File: src/rtl/batalha_rodadas.sv
// ---------------------------------------------------------------------------
// batalha_rodadas
//   Multi-round two-player code battle. Player 1 commits a hidden W-bit code,
//   which is mapped to a target (bit-reversed code XOR KEY). Player 2 then has
//   up to TRIES guesses per round to hit that target. Scores are kept over
//   ROUNDS rounds, and a winner is declared at the end of the game.
//
// Optional feature macro: BATALHA_DICA_EN
//   When defined, adds the 'dica' hint output (01 = last wrong guess was
//   below target, 10 = above). It stays high for one cycle after each wrong
//   guess.
//
// Ports
//   clk         in   system clock, rising edge
//   rst_n       in   synchronous active-low reset
//   start       in   begin a new game (honoured in IDLE or OVER only)
//   p1_code     in   player 1 code            p1_valid  in  commit strobe
//   p2_code     in   player 2 guess           p2_valid  in  guess strobe
//   s1 / s2     out  one-cycle round-won pulse for player 1 / player 2
//   score1/2    out  per-player scores
//   round       out  rounds completed in the current game
//   tries_left  out  guesses remaining in the current round
//   busy        out  game in progress (COMMIT, GUESS, RESULT)
//   game_over   out  high in OVER
//   winner      out  in OVER: 01 p1, 10 p2, 11 tie; 00 otherwise
//   dica        out  (BATALHA_DICA_EN only) hint after a wrong guess
// ---------------------------------------------------------------------------
module batalha_rodadas #(
  parameter int             W      = 3,
  parameter int             ROUNDS = 5,
  parameter int             TRIES  = 3,
  parameter logic [W-1:0]   KEY    = 3'b101
) (
  input  logic                           clk,
  input  logic                           rst_n,
  input  logic                           start,
  input  logic [W-1:0]                   p1_code,
  input  logic                           p1_valid,
  input  logic [W-1:0]                   p2_code,
  input  logic                           p2_valid,
  output logic                           s1,
  output logic                           s2,
  output logic [$clog2(ROUNDS+1)-1:0]    score1,
  output logic [$clog2(ROUNDS+1)-1:0]    score2,
  output logic [$clog2(ROUNDS+1)-1:0]    round,
  output logic [$clog2(TRIES+1)-1:0]     tries_left,
  output logic                           busy,
  output logic                           game_over,
  output logic [1:0]                     winner
`ifdef BATALHA_DICA_EN
  ,
  output logic [1:0]                     dica
`endif
);

  localparam int SW = $clog2(ROUNDS + 1);
  localparam int TW = $clog2(TRIES + 1);
  localparam logic [SW-1:0] ROUNDS_V = SW'(ROUNDS);
  localparam logic [TW-1:0] TRIES_V  = TW'(TRIES);

  typedef enum logic [2:0] {
    S_IDLE,
    S_COMMIT,
    S_GUESS,
    S_RESULT,
    S_OVER
  } state_t;

  state_t        r_state;
  state_t        w_next;

  logic [W-1:0]  r_target;
  logic [TW-1:0] r_tries;
  logic [SW-1:0] r_score1;
  logic [SW-1:0] r_score2;
  logic [SW-1:0] r_round;
  logic          r_s1;
  logic          r_s2;
`ifdef BATALHA_DICA_EN
  logic [1:0]    r_dica;
`endif

  logic [W-1:0]  w_reversed;
  logic [W-1:0]  w_mapped;
  logic          w_uniform;
  logic          w_hit;
  logic          w_lastTry;
  logic          w_acceptCommit;
  logic          w_acceptGuess;
  logic          w_startGame;
  logic          w_p1Wins;
  logic          w_p2Wins;

  // Code-to-target mapping. Only the target is kept after the commit; the
  // raw code is never needed again once it has been mapped.
  always_comb begin
    w_reversed = '0;
    for (int i = 0; i < W; i++) begin
      w_reversed[i] = p1_code[W-1-i];
    end
    w_mapped  = w_reversed ^ KEY;
    w_uniform = (p1_code == '0) || (p1_code == '1);
  end

  assign w_hit          = (p2_code == r_target);
  assign w_lastTry      = (r_tries == TW'(1));
  assign w_acceptCommit = (r_state == S_COMMIT) && p1_valid;
  assign w_acceptGuess  = (r_state == S_GUESS) && p2_valid;
  assign w_startGame    = start && ((r_state == S_IDLE) || (r_state == S_OVER));

  // State register.
  always_ff @(posedge clk) begin
    if (!rst_n) begin
      r_state <= S_IDLE;
    end else begin
      r_state <= w_next;
    end
  end

  // Next-state logic and decoded status outputs. A round is decided on the
  // edge that enters RESULT, so the winner flags are only raised on
  // transitions into RESULT.
  always_comb begin
    w_next    = r_state;
    w_p1Wins  = 1'b0;
    w_p2Wins  = 1'b0;
    busy      = 1'b0;
    game_over = 1'b0;
    winner    = 2'b00;
    case (r_state)
      S_IDLE: begin
        if (start) w_next = S_COMMIT;
      end
      S_COMMIT: begin
        busy = 1'b1;
        if (w_acceptCommit) begin
          if (w_uniform) begin
            w_next   = S_RESULT;
            w_p1Wins = 1'b1;
          end else begin
            w_next = S_GUESS;
          end
        end
      end
      S_GUESS: begin
        busy = 1'b1;
        if (w_acceptGuess) begin
          if (w_hit) begin
            w_next   = S_RESULT;
            w_p2Wins = 1'b1;
          end else if (w_lastTry) begin
            w_next   = S_RESULT;
            w_p1Wins = 1'b1;
          end
        end
      end
      S_RESULT: begin
        busy   = 1'b1;
        w_next = (r_round == ROUNDS_V) ? S_OVER : S_COMMIT;
      end
      S_OVER: begin
        game_over = 1'b1;
        if (r_score1 > r_score2)      winner = 2'b01;
        else if (r_score2 > r_score1) winner = 2'b10;
        else                          winner = 2'b11;
        if (start) w_next = S_COMMIT;
      end
      default: w_next = S_IDLE;
    endcase
  end

  // Datapath. Scores and round move on the same edge that raises the s1/s2
  // pulse. The round counter cannot pass ROUNDS because the game leaves for
  // OVER as soon as it gets there.
  always_ff @(posedge clk) begin
    if (!rst_n) begin
      r_target <= '0;
      r_tries  <= '0;
      r_score1 <= '0;
      r_score2 <= '0;
      r_round  <= '0;
      r_s1     <= 1'b0;
      r_s2     <= 1'b0;
`ifdef BATALHA_DICA_EN
      r_dica   <= 2'b00;
`endif
    end else begin
      r_s1 <= w_p1Wins;
      r_s2 <= w_p2Wins;
`ifdef BATALHA_DICA_EN
      r_dica <= 2'b00;
`endif
      if (w_startGame) begin
        r_score1 <= '0;
        r_score2 <= '0;
        r_round  <= '0;
      end
      if (w_acceptCommit) begin
        r_target <= w_mapped;
        r_tries  <= TRIES_V;
      end
      if (w_acceptGuess && !w_hit) begin
        r_tries <= r_tries - TW'(1);
`ifdef BATALHA_DICA_EN
        r_dica  <= (p2_code < r_target) ? 2'b01 : 2'b10;
`endif
      end
      if (w_p1Wins) begin
        r_score1 <= r_score1 + SW'(1);
        r_round  <= r_round + SW'(1);
      end
      if (w_p2Wins) begin
        r_score2 <= r_score2 + SW'(1);
        r_round  <= r_round + SW'(1);
      end
    end
  end

  assign s1         = r_s1;
  assign s2         = r_s2;
  assign score1     = r_score1;
  assign score2     = r_score2;
  assign round      = r_round;
  assign tries_left = r_tries;
`ifdef BATALHA_DICA_EN
  assign dica       = r_dica;
`endif

endmodule

File: config.mk
export PLATFORM = ihp-sg13g2
export DESIGN_NAME = batalha_rodadas
export DESIGN_NICKNAME = d
export VERILOG_FILES = /design/src/rtl/batalha_rodadas.sv
export SDC_FILE = /design/constraint.sdc
export NUM_CORES = 1
export LEC_CHECK = 0
export ABC_AREA = 1
export ABC_CLOCK_PERIOD_IN_PS = 2000
export BUFFER_PORTS_ARGS = -buffer_cell sg13g2_buf_4
export CORE_MARGIN = 30
export CORE_UTILIZATION = 50
export CTS_CLUSTER_DIAMETER = 80
export DETAILED_ROUTE_END_ITERATION = 10
export PLACE_DENSITY_LB_ADDON = 0.05
export SYNTH_ARGS = -nofsm -noshare
export SYNTH_HDL_FRONTEND = slang
export SYNTH_SLANG_ARGS = --single-unit
File: constraint.sdc
create_clock -name clk -period 2 [get_ports clk]
set_input_delay 0.4 -clock clk [delete_from_list [all_inputs] [get_ports clk]]
set_output_delay 0.4 -clock clk [all_outputs]
set_load 0.02 [all_outputs]
==> metrics.md, run 1 <==
| Metric | Value |
|---|---|
| Starting Density | 0.5044 |
| Critical R2R Launch | r_target[0] |
| Worst vdd ir | 3.470 mV |
| Max FO, Critical Path | 5 |
| RSZ-0062 raised after global routing | no |
| Root buffer cell | buf_2 |
| Hold Crit Start | p1_code[2] |
| DRC violations left | 0 |
| Metal2 Wirelength | between 2000 and 2500 um |
| Fmax | 678.9 MHz |
| CTS tree | done |
| Layout cell share with drive strength beyond 1 | 0.1902 |
| Final WL | 4333 um |
| Final ANT Viol Nets | 0 |
| Die area | between 15,000 and 20,000 um2 |
| Post-detail-place hpwl | 3606 um |
| Worst Skew | between 0.002 and 0.003 ns |
| CP startpoint kind | register |
| Worst-path cell chain | nor2_1 > inv_1 > nor2_1 > and3_1 > buf_4 |
| Hold Path Class | primary input to register |
| Mapped Cells | 154 |
| Sinks on Clock Net | 19 |
| R2R Setup Slk | 0.78 ns |
| Slew Limit Fails | 0 |
| Outcome | finished, final reports clean |
| Max-fanout violation count | 0 |
| Via density | 5.410 |
| Max Root-Sink Buffers | 2 |
| P_sw | approximately 0.36 mW |
| Global-route wire length before repair | 7012 um |
| Hold Path Stages | 2 |
| Worst slew margin | 0.9102 |
| Slowest stage delay, CP | 0.24 ns |
| Synth cell types | 23 |
| Min Tclk post-route | 1.473 ns |
| Comb pwr share | 0.335 |
| Remaining Overflow, GRT | 0 |
| Number of global-route vias before repair | 1,122 |
| Crit path buf inv count | 2 |
| Most frequent CP cell | nor2_1 |
| Hold WS | 0.3559 ns |
| # hold bufs at CTS | 0 |
| Register share of total power | 0.553 |
| Die width | 124.6 um |
| FF+latch count, synth | 19 |
| I/O Pins | 28 |
| Initial DRT Pass Iterations | 4 |
| Largest net degree at the start of global routing | 9 |
| TritonCTS Buffers | 5 |
| Count of final hold-check violations | 0 |
| Critical path's slowest cell | dfrbpq_1 |
| Row Count | 17 |
| Fin crit share | 0.7365 |
| Post-cts resize count | 0 |
| H-tree depth | 2 |
| Critical path class | register to primary output |
| Port bufs | 27 |
| Max Cap Viol | 0 |
| WL Metal4 | 94 um |
| Register area share after synthesis | 0.4465 |
| Worst-path clk slew | 0.06 ns |
| Top_reg_cell synth | dfrbpq_1 |
| 1st-iter DRT viols | 92 |
| Hold endpoint | r_target[0] |
| Worst EP arrival | 1.07 ns |
| Worst Tran Pin Value | ~0.23 ns |
| Filler instances | ~230 |
| Worst Reg-to-Reg Cells | 9 |
| Initial antenna violation count | 0 |
| CP endpoint kind | primary output |
| Pleak | approximately 110 nW |
| Post-Syn Area per Cell | ~14 um2 |
| Sw Share | 0.3025 |
| Clock Latency Late Sink | ~0.19 ns |
| Via count | 1,109 |
| Tap cells | 0 |
| Final setup violating endpoints | 0 |
| Layout area overhead | 27.50% |
| Metal3 WL | 1842 um |
| Nets | 217 |
| Die height | 124.6 um |
| Mapped cell area | 2085 um2 |
| Yosys warns | 1 |
| Kind of cell adding the most delay to the critical path | simple AND/OR/NAND/NOR gates |
| CP required | 1.60 ns |
| Postcts setup bufs | 0 |
| Internal power | 0.8291 mW |
| Clock network fraction of design power | 0.112 |
| Setup tns final | 0 ns |
| Antenna cells | 0 |
| Routed wire per std cell | about 21 um |
| Critical R2R Capture | round[0] |
| Core area | 4133 um2 |
| GPL Wtd Cong | 0.4869 |
| Power Density | roughly 450 nW/um2 |
| Total GRT Usage | 0.04020 |
cell usage in the layout (no fill, tap or decap), types with 3 or more instances in the layout:
cell | synthesis | layout
nor2_1 | 23 | 23
buf_2 | 0 | 5
xnor2_1 | 4 | 4
dfrbpq_1 | 19 | 19
nor3_1 | 8 | 8
nand2_1 | 19 | 19
xor2_1 | 4 | 4
tiehi | 1 | 19
a21oi_1 | 11 | 11
a22oi_1 | 3 | 3
inv_1 | 21 | 22
buf_4 | 0 | 27
o21ai_1 | 11 | 11
nand3_1 | 14 | 14
power by group through the flow:
stage / Clock [mW] / Combinational (mW) / Sequential (mW)
floorplan: 0 / 0.244 / 0.671
global placement: 0 / 0.392 / 0.665
detailed placement: 0 / 0.398 / 0.668
CTS: 0.140 / 0.402 / 0.658
global route: 0.148 / 0.452 / 0.665
finish: 0.133 / 0.398 / 0.658
cell families after synthesis:
| logic type | after synthesis | share of synthesized area |
|---|---|---|
| flip-flops | 19 | 0.4465 |
| buffers and inverters | 24 | 0.06702 |
| XOR/XNOR | 8 | 0.05570 |
| AND/OR/NAND/NOR | 76 | 0.3090 |
| AO/OA/AOI/OAI | 26 | 0.1183 |
| other | 1 | 0.003481 |
metal layers:
layer / part of all wire / global-route usage
Metal2: 0.55 / 0.1054
Metal3: 0.43 / 0.06054
Metal4: 0.022 / 0
Metal5: 0 / 0
sequential cells by signal, indices dropped and copies added, names as in the netlist:
register    flops
r_state         3
r_target        3
round           3
score1          3
score2          3
tries_left      2
s1              1
s2              1
per-stage QoR:
| step | instance area (um2) | power (mW) | cells | setup slack [ns] | util |
|---|---|---|---|---|---|
| finish | 2658 | 1.189 | 205 | 0.5270 | 0.6431 |
| global route | 2658 | 1.264 | 205 | 0.3540 | 0.6431 |
| CTS | 2658 | 1.201 | 205 | 0.4873 | 0.6431 |
| detailed placement | 2607 | 1.066 | 199 | 0.5566 | 0.6308 |
| global placement | 2607 | 1.058 | 199 | 0.5679 | 0.6308 |
| floorplan | 2215 | 0.9152 | 172 | 0.7919 | - |
synth_stat cells, types with 3 or more instances:
cell type   n  share of area
nor3_1      8          0.035
xor2_1      4          0.028
xnor2_1     4          0.028
nand2_1    19          0.066
dfrbpq_1   19           0.45
o21ai_1    11          0.048
a22oi_1     3          0.016
nand3_1    14          0.061
nor2_1     23          0.080
a21oi_1    11          0.048
inv_1      21          0.055
how the worst max path moves through the flow:
stage	end	start	depth (start not counted)	slack, ns
5_1_grt	winner[1]	r_state[0]	5	0.35
4_1_cts	winner[1]	r_state[0]	5	0.49
3_3_place_gp	round[0]	p2_code[1]	10	0.57
3_5_place_dp	round[0]	p2_code[1]	10	0.56
6_report	winner[1]	r_state[0]	5	0.53
2_1_floorplan	winner[0]	r_state[0]	5	0.79
layout make-up:
class                      count  area [um2]  area share
tie                           19       137.9     0.05188
sequential                    19       930.8      0.3502
clock buffer                   5       45.36     0.01706
multi-input combinational    110        1007      0.3788
clock inverter                 1       5.443    0.002048
inverter                      23       132.5     0.04983
timing repair buffer          28       399.2      0.1502
No activity file was read; power rests on OpenSTA's default activity.
==> run 2: changes to the inputs <==
--- a/config.mk
+++ b/config.mk
@@ -5,8 +5,8 @@
 export SDC_FILE = /design/constraint.sdc
 export NUM_CORES = 1
 export LEC_CHECK = 0
-export ABC_AREA = 1
-export ABC_CLOCK_PERIOD_IN_PS = 2000
+export ABC_AREA = 0
+export ABC_CLOCK_PERIOD_IN_PS = 1500
 export BUFFER_PORTS_ARGS = -buffer_cell sg13g2_buf_4
 export CORE_MARGIN = 30
 export CORE_UTILIZATION = 50
==> constraint.sdc (replaced) <==
create_clock -name clk -period 1.5 [get_ports clk]
set_input_delay 0.3 -clock clk [delete_from_list [all_inputs] [get_ports clk]]
set_output_delay 0.3 -clock clk [all_outputs]
set_load 0.02 [all_outputs]
==> run 2 against run 1 <==
Synthesized cell count decreased by 2.6%. Register-to-register slack worse by 0.51 ns. Largest cell class unchanged. Area after synthesis increased by 4.1%.
==> metrics.md, run 2 <==
| Metric | Value |
|---|---|
| Row Count | 17 |
| # hold bufs at CTS | 0 |
| Post-Syn Area per Cell | about 14 um2 |
| Clock network fraction of design power | 0.160 |
| Critical R2R Launch | r_state[1] |
| Synth cell types | 32 |
| Root buffer cell | buf_2 |
| TritonCTS Buffers | 5 |
| Mapped cell area | 2170 um2 |
| Final design utilization | 0.6484 |
| Port bufs | 27 |
| Max FO, Critical Path | 8 |
| Initial antenna violation count | 0 |
| Core area | roughly 4200 um2 |
| Die width | 125.9 um |
| P_sw | 0.2243 mW |
| Antenna cells | 0 |
| FF+latch count, synth | 19 |
| Sw Share | 0.2058 |
| Global-route wire length before repair | 7113 um |
| DRC violations left | 0 |
| R2R Setup Slk | 0.27 ns |
| Worst Tran Pin Value | 0.2823 ns |
| Worst-path cell chain | inv_1 > o21ai_1 > nand2b_1 > o21ai_1 > a21oi_1 > buf_4 |
| Top cells by area, synth | dfrbpq_1 43%, a21oi_1 6.7%, o21ai_1 6.3% |
| Internal power | 0.8654 mW |
| Outcome | finished, final reports clean |
| Number of global-route vias before repair | 1,179 |
| Initial DRT Pass Iterations | 4 |
| CP endpoint kind | primary output |
| Register area | a little over 900 um2 |
| CTS tree | done |
| Kind of cell adding the most delay to the critical path | flip-flops |
| Biggest area consumer among synthesized cells | dfrbpq_1 |
| Fmax | 776.0 MHz |
| Commonest non-fill, non-tap cells in the layout | 27 x buf_4, 19 x dfrbpq_1, 19 x tiehi |
| Critical R2R Capture | score1[1] |
| Worst vdd ir | 2.777 mV |
| RSZ-0062 raised after global routing | no |
| Hold Path Class | primary input to register |
| Clock Latency Late Sink | 0.19 ns |
| Postcts setup bufs | 0 |
| Critical path class | register to primary output |
| Via density | ~5.7 |
| Register share of total power | 0.675 |
| Max Root-Sink Buffers | 2 |
| Largest net degree at the start of global routing | 9 |
| 1st-iter DRT viols | between 60 and 70 |
| Commonest cells in the netlist | 19 x dfrbpq_1, 16 x a21oi_1, 16 x nand2_1 |
| Commonest non-fill, non-tap cell in the layout | buf_4 |
| Comb pwr share | 0.166 |
| Power Density | ~400 nW/um2 |
| Total GRT Usage | 0.04030 |
| Nets | between 200 and 250 |
| Yosys top cell area share | 0.4290 |
| Max Cap Viol | 0 |
| Worst EP arrival | roughly 0.99 ns |
| Top_reg_cell synth | dfrbpq_1 |
| Final ANT Viol Nets | 0 |
| Hold Path Stages | 3 |
| Count of final hold-check violations | 0 |
| Hold endpoint | tries_left[1] |
| CP required | 1.20 ns |
| Post-cts resize count | 0 |
| Max-fanout violation count | 0 |
| Register area share after synthesis | 0.4290 |
| GPL Wtd Cong | ~0.52 |
| Post-detail-place hpwl | 3611 um |
| Worst Reg-to-Reg Cells | 5 |
| Remaining Overflow, GRT | 0 |
| Slowest stage delay, CP | 0.27 ns |
| Fin crit share | 0.8591 |
| Sinks on Clock Net | 19 |
| Via count | 1,144 |
| Top-count cell post-synth | dfrbpq_1 |
| Final setup violating endpoints | 0 |
| Die area | 15,850 um2 |
| Layout cell share with drive strength beyond 1 | 0.1891 |
| Filler instances | 233 |
| Worst-path clk slew | 0.05 ns |
| Yosys warns | 1 |
| Die height | between 100 and 150 um |
| Worst Skew | 0.01242 ns |
| Final WL | between 4000 and 5000 um |
| Slew Limit Fails | 0 |
| I/O Pins | 28 |
| Layout area overhead | 25.33% |
| Worst slew margin | 0.8874 |
| CP startpoint kind | register |
| Hold Crit Start | rst_n |
| Multi-input logic area | around 1100 um2 |
| Setup tns final | 0 ns |
| Critical path's slowest cell | dfrbpq_1 |
| Mapped Cells | 150 |
| Starting Density | 0.5173 |
| Crit path buf inv count | 2 |
| Routed wire per std cell | 21.71 um |
| Pleak | 103.1 nW |
| Tap cells | 0 |
| Critical Path Start | score1[0] |
| Min Tclk post-route | 1.289 ns |
| H-tree depth | 2 |
| Most frequent CP cell | o21ai_1 |
run 2: how the worst max path moves through the flow:
stage                endpoint  slack (ns)  depth (start not counted)
finish              winner[1]        0.21                          6
floorplan           score1[1]        0.35                          6
global route        winner[1]        0.06                          4
CTS                 winner[1]        0.19                          6
global placement    score1[1]        0.25                          6
detailed placement  score1[1]        0.23                          6
run 2: cell families (layout without fill, tap and decap cells):
logic type                count (synthesis)  in the layout  share of synthesized area
other                                     1             19                   0.003345
and+or+nand+nor                          74             74                     0.3219
muxes                                     2              2                    0.01672
AOI/OAI and AO/OA                        36             36                     0.1571
DFF                                      19             19                     0.4290
xor gates and xnor gates                  3              3                    0.02007
buffers and inverters                    15             48                    0.05184
run 2: tightest hold or removal path: cells and delay by family:
family | cells | cell delay (ns)
buffers and inverters | 1 | 0.07
AOI/OAI and AO/OA | 2 | 0.07
run 2: metrics by stage:
step                instance area, um2  setup slack (ns)  hold WS, ns  power (mW)  std cells
floorplan                         2301            0.3540       0.2873      0.8597        168
finish                            2720            0.2113       0.2899       1.090        201
global route                      2720           0.06220       0.2714       1.139        201
detailed placement                2669            0.2299       0.3101      0.9273        195
CTS                               2720            0.1879       0.2799       1.100        201
global placement                  2669            0.2526       0.3019      0.9232        195
run 2: power by group through the flow:
stage | Clock, mW | Sequential (mW) | Combinational, mW
2_1_floorplan | 0 | 0.749 | 0.111
3_3_place_gp | 0 | 0.745 | 0.178
3_5_place_dp | 0 | 0.746 | 0.181
4_1_cts | 0.184 | 0.734 | 0.182
5_1_grt | 0.201 | 0.737 | 0.201
6_report | 0.174 | 0.735 | 0.181
run 2: metal layers:
metal / GRT usage / vias up / wire (um)
Metal5: 0 / - / 0
Metal4: 0 / 0 / 80
Metal3: 0.06326 / 20 / 1979
Metal2: 0.1024 / 504 / 2302
Metal1: - / 620 / -
run 2: layout make-up:
cell class / count / share of cell area
Clock buffer: 5 / 0.01668
Clock inverter: 1 / 0.002001
Inverter: 11 / 0.02201
Multi-Input combinational cell: 115 / 0.4116
Sequential cell: 19 / 0.3422
Tie cell: 19 / 0.05070
Timing Repair Buffer: 31 / 0.1548
